[config.mk]
export PLATFORM = ihp-sg13g2
export DESIGN_NAME = result_bus_scheduler
export DESIGN_NICKNAME = d
export VERILOG_FILES = /design/src/rtl/result_bus_scheduler.sv
export SDC_FILE = /design/constraint.sdc
export NUM_CORES = 1
export LEC_CHECK = 0
export BUFFER_PORTS_ARGS = -buffer_cell sg13g2_buf_2
export CAP_MARGIN = 20
export CORE_ASPECT_RATIO = 1.25
export CORE_UTILIZATION = 30
export DETAILED_ROUTE_END_ITERATION = 6
export PLACE_DENSITY = 0.57
export REMOVE_ABC_BUFFERS = 1
export SETUP_SLACK_MARGIN = 0.02
export SYNTH_ARGS = -nofsm -noshare
export SYNTH_HDL_FRONTEND = slang
export SYNTH_SLANG_ARGS = --single-unit
export TNS_END_PERCENT = 100
[constraint.sdc]
create_clock -name clock -period 6.9 [get_ports clock]
set_input_delay 2.07 -clock clock [delete_from_list [all_inputs] [get_ports clock]]
set_output_delay 2.07 -clock clock [all_outputs]
set_load 0.02 [all_outputs]
[src/rtl/result_bus_scheduler.sv]
// result_bus_scheduler
//
// Round-robin arbiter that shares BUS_COUNT result broadcast buses among
// STATION_COUNT producing stations. Each cycle up to BUS_COUNT ready stations
// are granted, scanning from a rotating priority pointer; the granted results
// are driven onto the buses from registers one cycle later.
//
// Ports
//   clock          rising-edge clock
//   reset_n        asynchronous active-low reset
//   flush          synchronous flush: no grants this cycle, buses and pointer
//                  clear at the next edge
//   station_ready  per-station request (must come from station registers)
//   station_value  per-station result value, valid while ready is high
//   station_grant  per-station combinational grant for the current cycle
//   bus_asserted   per-bus registered valid
//   bus_source     per-bus registered index of the producing station
//   bus_value      per-bus registered broadcast value
module result_bus_scheduler #(
  parameter int SIZE          = 32,
  parameter int STATION_COUNT = 4,
  parameter int BUS_COUNT     = 2,
  localparam int STATION_INDEX_SIZE = $clog2(STATION_COUNT)
) (
  input  logic                          clock,
  input  logic                          reset_n,
  input  logic                          flush,
  input  logic                          station_ready [0:STATION_COUNT-1],
  input  logic [SIZE-1:0]               station_value [0:STATION_COUNT-1],
  output logic                          station_grant [0:STATION_COUNT-1],
  output logic                          bus_asserted  [0:BUS_COUNT-1],
  output logic [STATION_INDEX_SIZE-1:0] bus_source    [0:BUS_COUNT-1],
  output logic [SIZE-1:0]               bus_value     [0:BUS_COUNT-1]
);

  localparam int SW = STATION_INDEX_SIZE;

  logic [SW-1:0]   ptr;
  logic            sel_vld_p0 [0:BUS_COUNT-1];
  logic [SW-1:0]   sel_src_p0 [0:BUS_COUNT-1];
  logic [SIZE-1:0] sel_val_p0 [0:BUS_COUNT-1];
  logic            any_p0;
  logic [SW-1:0]   last_p0;
  logic [SW-1:0]   ptr_nxt_p0;

  // Stage p0: combinational grant selection.
  // Bus k takes the first ready station (in rotated order from ptr) not yet
  // claimed by a lower-numbered bus, so bus k ends up with the k-th ready
  // station found. The rotated position is reduced modulo STATION_COUNT so
  // non-power-of-two station counts wrap correctly.
  always_comb begin : grant_scan
    logic          req   [0:STATION_COUNT-1];
    logic          taken [0:STATION_COUNT-1];
    logic [SW:0]   pos;
    logic [SW-1:0] idx;
    logic          found;

    pos     = '0;
    idx     = '0;
    found   = 1'b0;
    any_p0  = 1'b0;
    last_p0 = '0;
    for (int i = 0; i < STATION_COUNT; i++) begin
      // Flush and reset both suppress every request, hence every grant.
      req[i]   = station_ready[i] & ~flush & reset_n;
      taken[i] = 1'b0;
    end
    for (int k = 0; k < BUS_COUNT; k++) begin
      sel_vld_p0[k] = 1'b0;
      sel_src_p0[k] = '0;
      sel_val_p0[k] = '0;
    end

    for (int k = 0; k < BUS_COUNT; k++) begin
      found = 1'b0;
      for (int i = 0; i < STATION_COUNT; i++) begin
        pos = {1'b0, ptr} + (SW+1)'(i);
        if (pos >= (SW+1)'(STATION_COUNT)) begin
          pos = pos - (SW+1)'(STATION_COUNT);
        end
        idx = pos[SW-1:0];
        if (!found && req[idx] && !taken[idx]) begin
          found         = 1'b1;
          taken[idx]    = 1'b1;
          sel_vld_p0[k] = 1'b1;
          sel_src_p0[k] = idx;
          sel_val_p0[k] = station_value[idx];
          any_p0        = 1'b1;
          last_p0       = idx;
        end
      end
    end

    for (int i = 0; i < STATION_COUNT; i++) begin
      station_grant[i] = taken[i];
    end
  end

  // Next pointer starts just past the last station granted this cycle.
  assign ptr_nxt_p0 = (last_p0 == SW'(STATION_COUNT - 1)) ? '0 : last_p0 + 1'b1;

  // Stage p1: bus registers and pointer. Buses reload every cycle, so a
  // result is asserted for exactly one cycle per grant.
  always_ff @(posedge clock or negedge reset_n) begin
    if (!reset_n) begin
      ptr <= '0;
      for (int k = 0; k < BUS_COUNT; k++) begin
        bus_asserted[k] <= 1'b0;
        bus_source[k]   <= '0;
        bus_value[k]    <= '0;
      end
    end else if (flush) begin
      ptr <= '0;
      for (int k = 0; k < BUS_COUNT; k++) begin
        bus_asserted[k] <= 1'b0;
        bus_source[k]   <= '0;
        bus_value[k]    <= '0;
      end
    end else begin
      if (any_p0) begin
        ptr <= ptr_nxt_p0;
      end
      for (int k = 0; k < BUS_COUNT; k++) begin
        bus_asserted[k] <= sel_vld_p0[k];
        bus_source[k]   <= sel_src_p0[k];
        bus_value[k]    <= sel_val_p0[k];
      end
    end
  end

endmodule

==> metrics.txt, run 1 <==
Clock Pin Slew Worst Setup and Hold Paths approximately 0.030 ns; post-route ant nets 0; power share of the clock group 19.4%; crit path launch reset_n; vias in the first global route between 7,000 and 8,000; Leak Pwr ~1700 nW; top-area cell type share of the netlist area 28.8%; CP Class input port to output port; Critical R2R Launch ptr[0]; NetSw 860 µW; PwrDens between 150 and 200 mW/mm²; Total Power 2.62 mW; Post-Synthesis Cells 748; Die W around 220 µm; per-cell routed wire length 33.4 µm; num ports about 210; Hold Buf Count CTS 0; ant diodes 0; DR pass1 iterations 4; number of setup buffers added after CTS 0; antenna violations before repair 0; Placeable Area ~0.040 mm²; number of port buffers around 210; highest ir drop seen on vdd roughly 1600 µV; switch share about a third; CP Capture Point station_grant[1]; tap cells 0; Arr. time, crit path roughly 3.8 ns; Tcrit/Tclk final 84.7%; Die H between 200 and 300 µm; Worst-Skew Late Latency ~0.30 ns; DRT iter0 DRCs 400; most common cell after layout, fill and taps aside buf_2; clk sinks 72; clock tree buffer depth 2; Fin. Hold Viols 0; GRT overflow 0; combinational share of power 50.2%; skew final approximately 0.004 ns; CTS Root Cell buf_8; average cell area after synthesis approximately 16 µm²; routed via count a little under 7,000; Reg power frac between 30% and 40%; max-fanout violation count 1; post-layout util 37.2%; max frequency ~0.17 GHz; max_cap viols 0; flops & latches, synth 72; WL final ~34,000 µm; Tmin final 5.84 ns; reg-to-reg endpoint bus_value[8]; Ys Warns 1; dominant cell type by area after synthesis dfrbpq_1; status finished, violations left; H-tree Lvls 4; GR Util All Layers 7.75%; NumNets Final between 1,000 and 1,500; r2r setup slk 4.09 ns; Slew Viols, Final 0; post-CTS sizing 0; Internal 1.75 mW; DRC 0; RSZ-0062 raised after global routing false; die area about 0.056 mm²; CP Max Fanout 8; failing checks max-fanout violations; critical path startpoint category input port; final setup violation count 0; Final HPWL DP roughly 27,000 µm; DR vias/cell between 6 and 7; gpl congestion between 0.5 and 0.6; TritonCTS clock tree built; post-synthesis cell type count 34; Crit path required time just under 5 ns; largest net degree at the start of global routing 17; Worst Tran Pin Value 0.481 ns; first-pass GRT wire length around 50,000 µm; most frequent cells in the layout buf_2 (208), nand2_1 (119), buf_1 (110); ratio of cells with drive above 1 in the final layout a little under a quarter; area grow syn2layout 22.2%; r2r worst-path depth 12; synthesized area 0.0123 mm²; Hold WC Path Type flop to flop; crit end category output port; Std-Cell Rows just under 60; largest cells by area after synthesis dfrbpq_1 (29%), mux4_1 (18%), mux2_1 (13%), nand2_1 (7.0%), a22oi_1 (6.9%); cts bufs inserted 17; Seq/Total Area, Yosys 28.8%; Initial Util 30.4%; Max-slew headroom between 80% and 90%
==> flip-flops by register name, indices dropped and copies added (netlist names) <==
register and cells:
bus_source 4, bus_asserted 2, ptr 2, bus_value 64
==> metal layers <==
| metal | vias up | GRT usage (%) | wire, µm |
|---|---|---|---|
| Metal1 | 3443 | - | - |
| Metal2 | 3228 | 19.0 | 17100 |
| Metal3 | 195 | 12.4 | 15200 |
| Metal4 | 0 | 0.0912 | 1250 |
| Metal5 | - | 0 | 0 |
==> through the flow <==
| step | hold WS [ns] | worst slack (ns) | cell area (µm²) | TNS [ns] | cells |
|---|---|---|---|---|---|
| 6_report | 0.568 | 1.06 | 15000 | 0 | 1007 |
| 5_1_grt | 0.600 | 0.889 | 15000 | 0 | 1007 |
| 4_1_cts | 0.578 | 1.03 | 15000 | 0 | 1007 |
| 3_5_place_dp | 0.550 | 1.04 | 14200 | 0 | 982 |
| 3_3_place_gp | 0.556 | 1.12 | 14200 | 0 | 982 |
| 2_1_floorplan | 1.86 | -1.46 | 11500 | -2.03 | 664 |
==> synth_stat cells (all sizes together) <==
master,instances
nand2,120
mux2,88
buf,84
a22oi,78
dfrbpq,72
mux4,58
a21oi,54
o21ai,46
nor2,28
a221oi,22
and2,20
and3,20
nand2b,19
nand3,10
nor2b,7
inv,5
a21o,2
nand3b,2
nand4,2
nor3,2
nor4,2
or2,2
xnor2,2
or3,1
or4,1
xor2,1
==> cell families (layout without fill, tap and decap cells) <==
group | after synthesis | count (layout) | share of synthesized area, %
xor gates and xnor gates | 3 | 3 | 0.355
buffers and inverters | 89 | 348 | 6.41
DFF | 72 | 72 | 28.8
and+or+nand+nor | 236 | 236 | 16.2
muxes | 146 | 146 | 31.1
AOI/OAI and AO/OA | 202 | 202 | 17.1
==> how the worst min path moves through the flow <==
stage / cells past startpoint / end / start / slack [ns]
4_1_cts: 3 / ptr[0] / ptr[0] / 0.58
6_report: 3 / bus_value[48] / ptr[1] / 0.57
3_3_place_gp: 3 / bus_value[48] / ptr[1] / 0.56
3_5_place_dp: 3 / bus_value[48] / ptr[1] / 0.55
2_1_floorplan: 3 / bus_value[32] / ptr[1] / 1.86
5_1_grt: 3 / ptr[0] / ptr[0] / 0.60
==> layout make-up <==
class	count	area (µm²)
Multi-Input combinational cell	587	7940
Fill cell	2608	25300
Sequential cell	72	3530
Clock inverter	8	43.5
Inverter	5	27.2
Timing Repair Buffer	318	2690
Clock buffer	17	749
==> power groups by stage <==
| stage | combinational [mW] | sequential [mW] | clock, mW |
|---|---|---|---|
| floorplan | 1.05 | 0.985 | 0 |
| global placement | 1.30 | 0.806 | 0 |
| detailed placement | 1.31 | 0.803 | 0 |
| CTS | 1.32 | 0.799 | 0.520 |
| global route | 1.42 | 0.807 | 0.539 |
| finish | 1.31 | 0.796 | 0.508 |
==> worst max-delay path: stages <==
cell and delay (ns):
buf_2 0.07, nor2b_1 0.17, buf_1 0.18, buf_1 0.17, and3_1 0.20, nor3_1 0.06
a221oi_1 0.42, mux2_1 0.20, a21o_1 0.13, buf_2 0.11
Note: power is estimated with default switching activity, not from simulation.
==> run 2, diff against run 1 <==
--- a/config.mk
+++ b/config.mk
@@ -10,7 +10,7 @@
 export CORE_ASPECT_RATIO = 1.25
 export CORE_UTILIZATION = 30
 export DETAILED_ROUTE_END_ITERATION = 6
-export PLACE_DENSITY = 0.57
+export PLACE_DENSITY = 0.59
 export REMOVE_ABC_BUFFERS = 1
 export SETUP_SLACK_MARGIN = 0.02
 export SYNTH_ARGS = -nofsm -noshare
==> constraint.sdc (replaced) <==
create_clock -name clock -period 4.7 [get_ports clock]
set_input_delay 1.41 -clock clock [delete_from_list [all_inputs] [get_ports clock]]
set_output_delay 1.41 -clock clock [all_outputs]
set_load 0.02 [all_outputs]
==> metrics.txt, run 2 (same netlist as run 1, synthesis figures left out) <==
status finished, violations left; failing checks max-fanout violations; r2r worst-path depth 11; r2r setup slk 2.16 ns; clock tree buffer depth 2; most common cell after layout, fill and taps aside buf_2; gpl congestion roughly 0.56; highest ir drop seen on vdd approximately 3400 µV; Top delay family on crit path simple AND/OR/NAND/NOR gates; crit path max-delay cell type nor2b_1; fillers around 2,600; post-layout util 37.2%; antenna violations before repair 0; Tmin final about 4.5 ns; Worst Tran Pin Value ~0.36 ns; CP Class input port to output port; Initial Util 30.4%; DR vias/cell around 6.8; die area 0.0563 mm²; number of setup buffers added after CTS 0; Slew Viols, Final 0; cts bufs inserted 17; max reg flops 64; most frequent CP cell buf_2; min-delay src ptr[1]; Crit path required time roughly 3.3 ns; DRC 0; GR Util All Layers under 10%; critical path's largest stage delay approximately 0.27 ns; skew final approximately 0.004 ns; number of port buffers 208; final setup violation count 0; Tcrit/Tclk final between 90 and 100%; final setup TNS 0 ns; Metal3 Wirelength 14,300 µm; hold path cells 4; crit-path cells buf_2 > nor2b_1 > buf_2 > nand3_1 > and2_1 > buf_1 > nor2_1 > nand3b_1 > a21oi_1 > or2_1 > buf_2; tap cells 0; ratio of cells with drive above 1 in the final layout a little under a quarter; TritonCTS clock tree built; area grow syn2layout 22.2%; CP Max Fanout 8; post-CTS sizing 0; post-route ant nets 0; Biggest register bus_value; max-fanout violation count 1; Clock Pin Slew Worst Setup and Hold Paths ~0.03 ns; first-pass GRT wire length approximately 50,000 µm; H-tree Lvls 4; Placeable Area a little over 0.04 mm²; Metal4 WL post-DR 962 µm; Std-Cell Rows 59; max_cap viols 0; PwrDens around 260 mW/mm²; Die H around 260 µm; Final HPWL DP ~27,000 µm; per-cell routed wire length between 30 and 40 µm; Critical R2R Launch ptr[0]; critical path startpoint category input port; Metal2 Wirelength 17,100 µm; Hold Buf Count CTS 0; ant diodes 0; Max-slew headroom between 80% and 90%; RSZ-0062 raised after global routing false; Arr. time, crit path between 3 and 4 ns; WL final 32,400 µm; Hold Crit Endpoint ptr[1]; routed via count just under 7,000; Fin. Hold Viols 0; DR pass1 iterations 5; vias in the first global route 7,098; NumNets Final approximately 1,100; num ports about 210; most frequent cells in the layout buf_2 (209), nand2_1 (119), buf_1 (109); largest net degree at the start of global routing 17; Final Cell Area roughly 0.015 mm²; Leak Pwr ~1700 nW; crit end category output port; CTS Root Cell buf_8; reg-to-reg endpoint bus_value[27]; Placement Cell Area roughly 0.014 mm²; GRT overflow 0; Die W between 200 and 250 µm; crit path launch reset_n; Worst-Skew Late Latency around 0.30 ns; Largest regs bus_value: 64 flops, bus_source: 4 flops; DRT iter0 DRCs slightly above 500; Hold WC Path Type flop to flop; max frequency 0.223 GHz; clk sinks slightly above 70; Worst Path Buf+Inv 4
-- run 2: cell types whose count changed in the layout (fill, tap and decap cells not counted) --
cell   delta
buf_1     -1
buf_2     +1
-- run 2: metal layers --
metal | vias to the layer above | part of all wire, % | GRT usage (%)
Metal4 | 0 | 3.0 | 0
Metal2 | 3228 | 53 | 19.1
Metal5 | - | 0 | 0
Metal3 | 185 | 44 | 11.7
Metal1 | 3444 | - | -
-- run 2: how the worst max path moves through the flow --
| stage | endpoint | slack (ns) | cells after the start |
|---|---|---|---|
| final | station_grant[3] | 0.21 | 11 |
| after global routing | station_grant[1] | 0.05 | 9 |
| after CTS | station_grant[1] | 0.20 | 9 |
| after detailed placement | station_grant[1] | 0.21 | 9 |
| after global placement | station_grant[1] | 0.28 | 9 |
| after floorplan | station_grant[1] | -3.00 | 6 |
-- run 2: metrics by stage --
| stage | setup WS (ns) | total power [mW] | cells | hold WS, ns |
|---|---|---|---|---|
| 2_1_floorplan | -3.00 | 2.99 | 664 | 1.47 |
| 3_3_place_gp | 0.282 | 3.07 | 982 | 0.607 |
| 3_5_place_dp | 0.208 | 3.09 | 982 | 0.598 |
| 4_1_cts | 0.204 | 3.84 | 1007 | 0.606 |
| 5_1_grt | 0.0489 | 4.03 | 1007 | 0.656 |
| 6_report | 0.211 | 3.82 | 1007 | 0.596 |
-- run 2: worst min-delay path, stage by stage, from the launching register on --
cell and delay [ns]:
dfrbpq_1 0.18, inv_1 0.12, nor3_1 0.09, nor4_2 0.11, a221oi_1 0.05
-- run 2: power by group --
part	internal, mW	total [mW]	switching [mW]
sequential	1.11	1.16	0.0454
combinational	0.951	1.93	0.976
clock	0.514	0.740	0.225
total	2.57	3.82	1.25
-- run 2: area by class of cell --
class / count / area, µm² / area share [%]
Clock buffer: 17 / 749 / 5.00
Sequential cell: 72 / 3530 / 23.5
Clock inverter: 8 / 43.5 / 0.291
Multi-Input combinational cell: 587 / 7940 / 53.0
Timing Repair Buffer: 318 / 2690 / 17.9
Inverter: 5 / 27.2 / 0.182
==> run 3, diff against run 2 <==
--- a/config.mk
+++ b/config.mk
@@ -5,10 +5,12 @@
 export SDC_FILE = /design/constraint.sdc
 export NUM_CORES = 1
 export LEC_CHECK = 0
+export ABC_AREA = 1
 export BUFFER_PORTS_ARGS = -buffer_cell sg13g2_buf_2
 export CAP_MARGIN = 20
 export CORE_ASPECT_RATIO = 1.25
 export CORE_UTILIZATION = 30
+export CTS_BUF_LIST = sg13g2_buf_8
 export DETAILED_ROUTE_END_ITERATION = 6
 export PLACE_DENSITY = 0.59
 export REMOVE_ABC_BUFFERS = 1
==> metrics.txt, run 3 <==
TritonCTS clock tree built; antenna violations before repair 0; Final Cell Area about 0.015 mm²; critical path's largest stage delay 0.17 ns; vias in the first global route slightly below 8,000; WL final 36,900 µm; Internal around 2.5 mW; Worst Path Buf+Inv 4; H-tree Lvls 4; die area 0.0554 mm²; final setup violation count 0; GRT overflow 0; ratio of cells with drive above 1 in the final layout 18.3%; Max-slew headroom between 80% and 90%; clk sinks slightly above 70; r2r setup slk roughly 1.9 ns; top_reg_cell synth dfrbpq_1; most frequent cells in the layout nand2_1 (355), o21ai_1 (217), buf_2 (208); Hold WC Path Type flop to flop; first-pass GRT wire length 54,300 µm; skew final approximately 0.0093 ns; Seq/Total Area, Yosys just under 30%; post-route ant nets 0; Largest regs bus_value: 64 flops, bus_source: 4 flops; Tmin final roughly 4.3 ns; Top delay family on crit path simple AND/OR/NAND/NOR gates; max-fanout violation count 1; Reg power frac 28.4%; tap cells 0; post-CTS sizing 0; RSZ-0062 raised after global routing false; Hold WS 0.507 ns; Worst Tran Pin Value 0.289 ns; count leader, synth nand2_1; Slew Viols, Final 0; highest ir drop seen on vdd approximately 16,000 µV; dominant cell type by area after synthesis dfrbpq_1; Leak Pwr about 1600 nW; hold path cells 2; Hold Crit Endpoint bus_source[0]; Placement Cell Area between 0.01 and 0.015 mm²; Die W between 200 and 250 µm; Fin. Hold Viols 0; max frequency roughly 0.23 GHz; Std-Cell Rows 58; clock tree buffer depth 2; crit-path cells buf_2 > buf_1 > nand3_1 > nand2_1 > nand3_1 > nand2_1 > nand2_2 > nand2_2 > nor2_2 > buf_1 > a21oi_1 > nand4_1 > buf_2; Hold Buf Count CTS 0; ant diodes 0; status finished, violations left; power share of the clock group 9.7%; gpl congestion approximately 0.53; max reg flops 64; post-synthesis cell type count 25; Placeable Area ~0.04 mm²; Finished Layout Cells between 1,000 and 1,500; DRT iter0 DRCs 492; per-cell routed wire length about 28 µm; most common cell after layout, fill and taps aside nand2_1; Metal4 WL post-DR approximately 1600 µm; num ports approximately 210; CTS Root Cell buf_8; DRC 0; Post-Synthesis Cells between 1,000 and 1,500; largest net degree at the start of global routing 17; Clock Pin Slew Worst Setup and Hold Paths ~0.030 ns; crit path max-delay cell type buf_1; critical path startpoint category input port; r2r worst-path depth 20; Metal3 Wirelength 16,300 µm; crit end category output port; combinational share of power approximately 62%; CP Class input port to output port; routed via count 8,028; reg-to-reg endpoint bus_value[25]; Arr. time, crit path roughly 2.9 ns; min-delay src ptr[0]; cts bufs inserted 17; Biggest register bus_value; synthesized area around 0.012 mm²; flops & latches, synth just over 70; Initial Util just over 30%; Metal2 Wirelength roughly 19,000 µm; GR Util All Layers just under 9%; number of setup buffers added after CTS 0; DR pass1 iterations 5; top-area cell type share of the netlist area 29.3%; largest cells by area after synthesis dfrbpq_1 (29%), nand2_1 (21%), o21ai_1 (16%), nand2b_1 (7.3%), mux2_1 (4.8%); Worst-Skew Late Latency 0.24 ns; switch share between 40 and 50%; Ys Warns 1; average cell area after synthesis 11.3 µm²; number of port buffers roughly 210; Total Power between 4 and 5 mW; area grow syn2layout 21.7%; NumNets Final 1,470; synth cell count leaders nand2_1 (355), o21ai_1 (217), nand2b_1 (97); placed insts between 1,000 and 1,500; Final HPWL DP 30,200 µm; max_cap viols 0; NetSw between 2 and 2.5 mW; PwrDens ~320 mW/mm²; CP Max Fanout 8; failing checks max-fanout violations; Crit path required time between 3 and 4 ns; DR vias/cell between 5 and 6; Tcrit/Tclk final between 90% and 100%; Die H ~260 µm; Critical R2R Launch ptr[0]
## run 3: cell count changes after synthesis, moves of 32 or more
cell and change:
nand4_1 +32, nand3_1 +46, nand2b_1 +78, a22oi_1 -77
inv_1 +38, nand2_1 +236, mux2_1 -55, o21ai_1 +171
mux4_1 -58
## run 3: worst min-delay path: cells and delay by family, from the launching register on
family	cells	cell delay, ns
and+or+nand+nor	2	0.20
DFF	1	0.27
## run 3: metrics by stage
step	setup TNS (ns)	util, %	setup slack [ns]
detailed placement	0	36.3	0.378
global route	0	37.4	0.228
floorplan	-19.07	-	-1.77
global placement	0	36.3	0.419
finish	0	37.4	0.378
CTS	0	37.4	0.379
## run 3: cell families (layout without fill, tap and decap cells)
logic type / Yosys count / in the layout / share of synthesized area, %
buffers and inverters: 130 / 409 / 7.77
AOI/OAI and AO/OA: 257 / 257 / 19.7
muxes: 32 / 32 / 4.83
and+or+nand+nor: 571 / 571 / 38.4
DFF: 72 / 72 / 29.3
## run 3: routing by layer
metal   vias up  track usage [%]  share of wire [%]
Metal1     4125                -                  -
Metal5        -                0              0.027
Metal2     3657             21.9                 52
Metal4        4           0.0718                4.4
Metal3      242             13.9                 44
## run 3: layout make-up
type	count	area, µm²
multi-input combinational	860	7560
sequential	72	3530
inverter	49	292
fill	2677	24500
clock buffer	17	401
clock inverter	8	43.5
timing repair buffer	335	2810
## run 3: worst max-delay path by stage
stage,start,end,slack [ns],cells after the start
final,reset_n,station_grant[1],0.38,13
after global routing,reset_n,station_grant[1],0.23,13
after CTS,reset_n,station_grant[1],0.38,13
after detailed placement,reset_n,station_grant[1],0.38,13
after global placement,reset_n,station_grant[1],0.42,13
after floorplan,ptr[0],station_grant[1],-1.77,9
## run 3: power by group through the flow
| stage | Combinational [mW] | Sequential, mW | Clock (mW) |
|---|---|---|---|
| after detailed placement | 2.91 | 1.34 | 0 |
| final | 2.91 | 1.34 | 0.455 |
| after floorplan | 1.69 | 1.52 | 0 |
| after global routing | 3.28 | 1.35 | 0.494 |
| after global placement | 2.89 | 1.35 | 0 |
| after CTS | 2.92 | 1.34 | 0.465 |
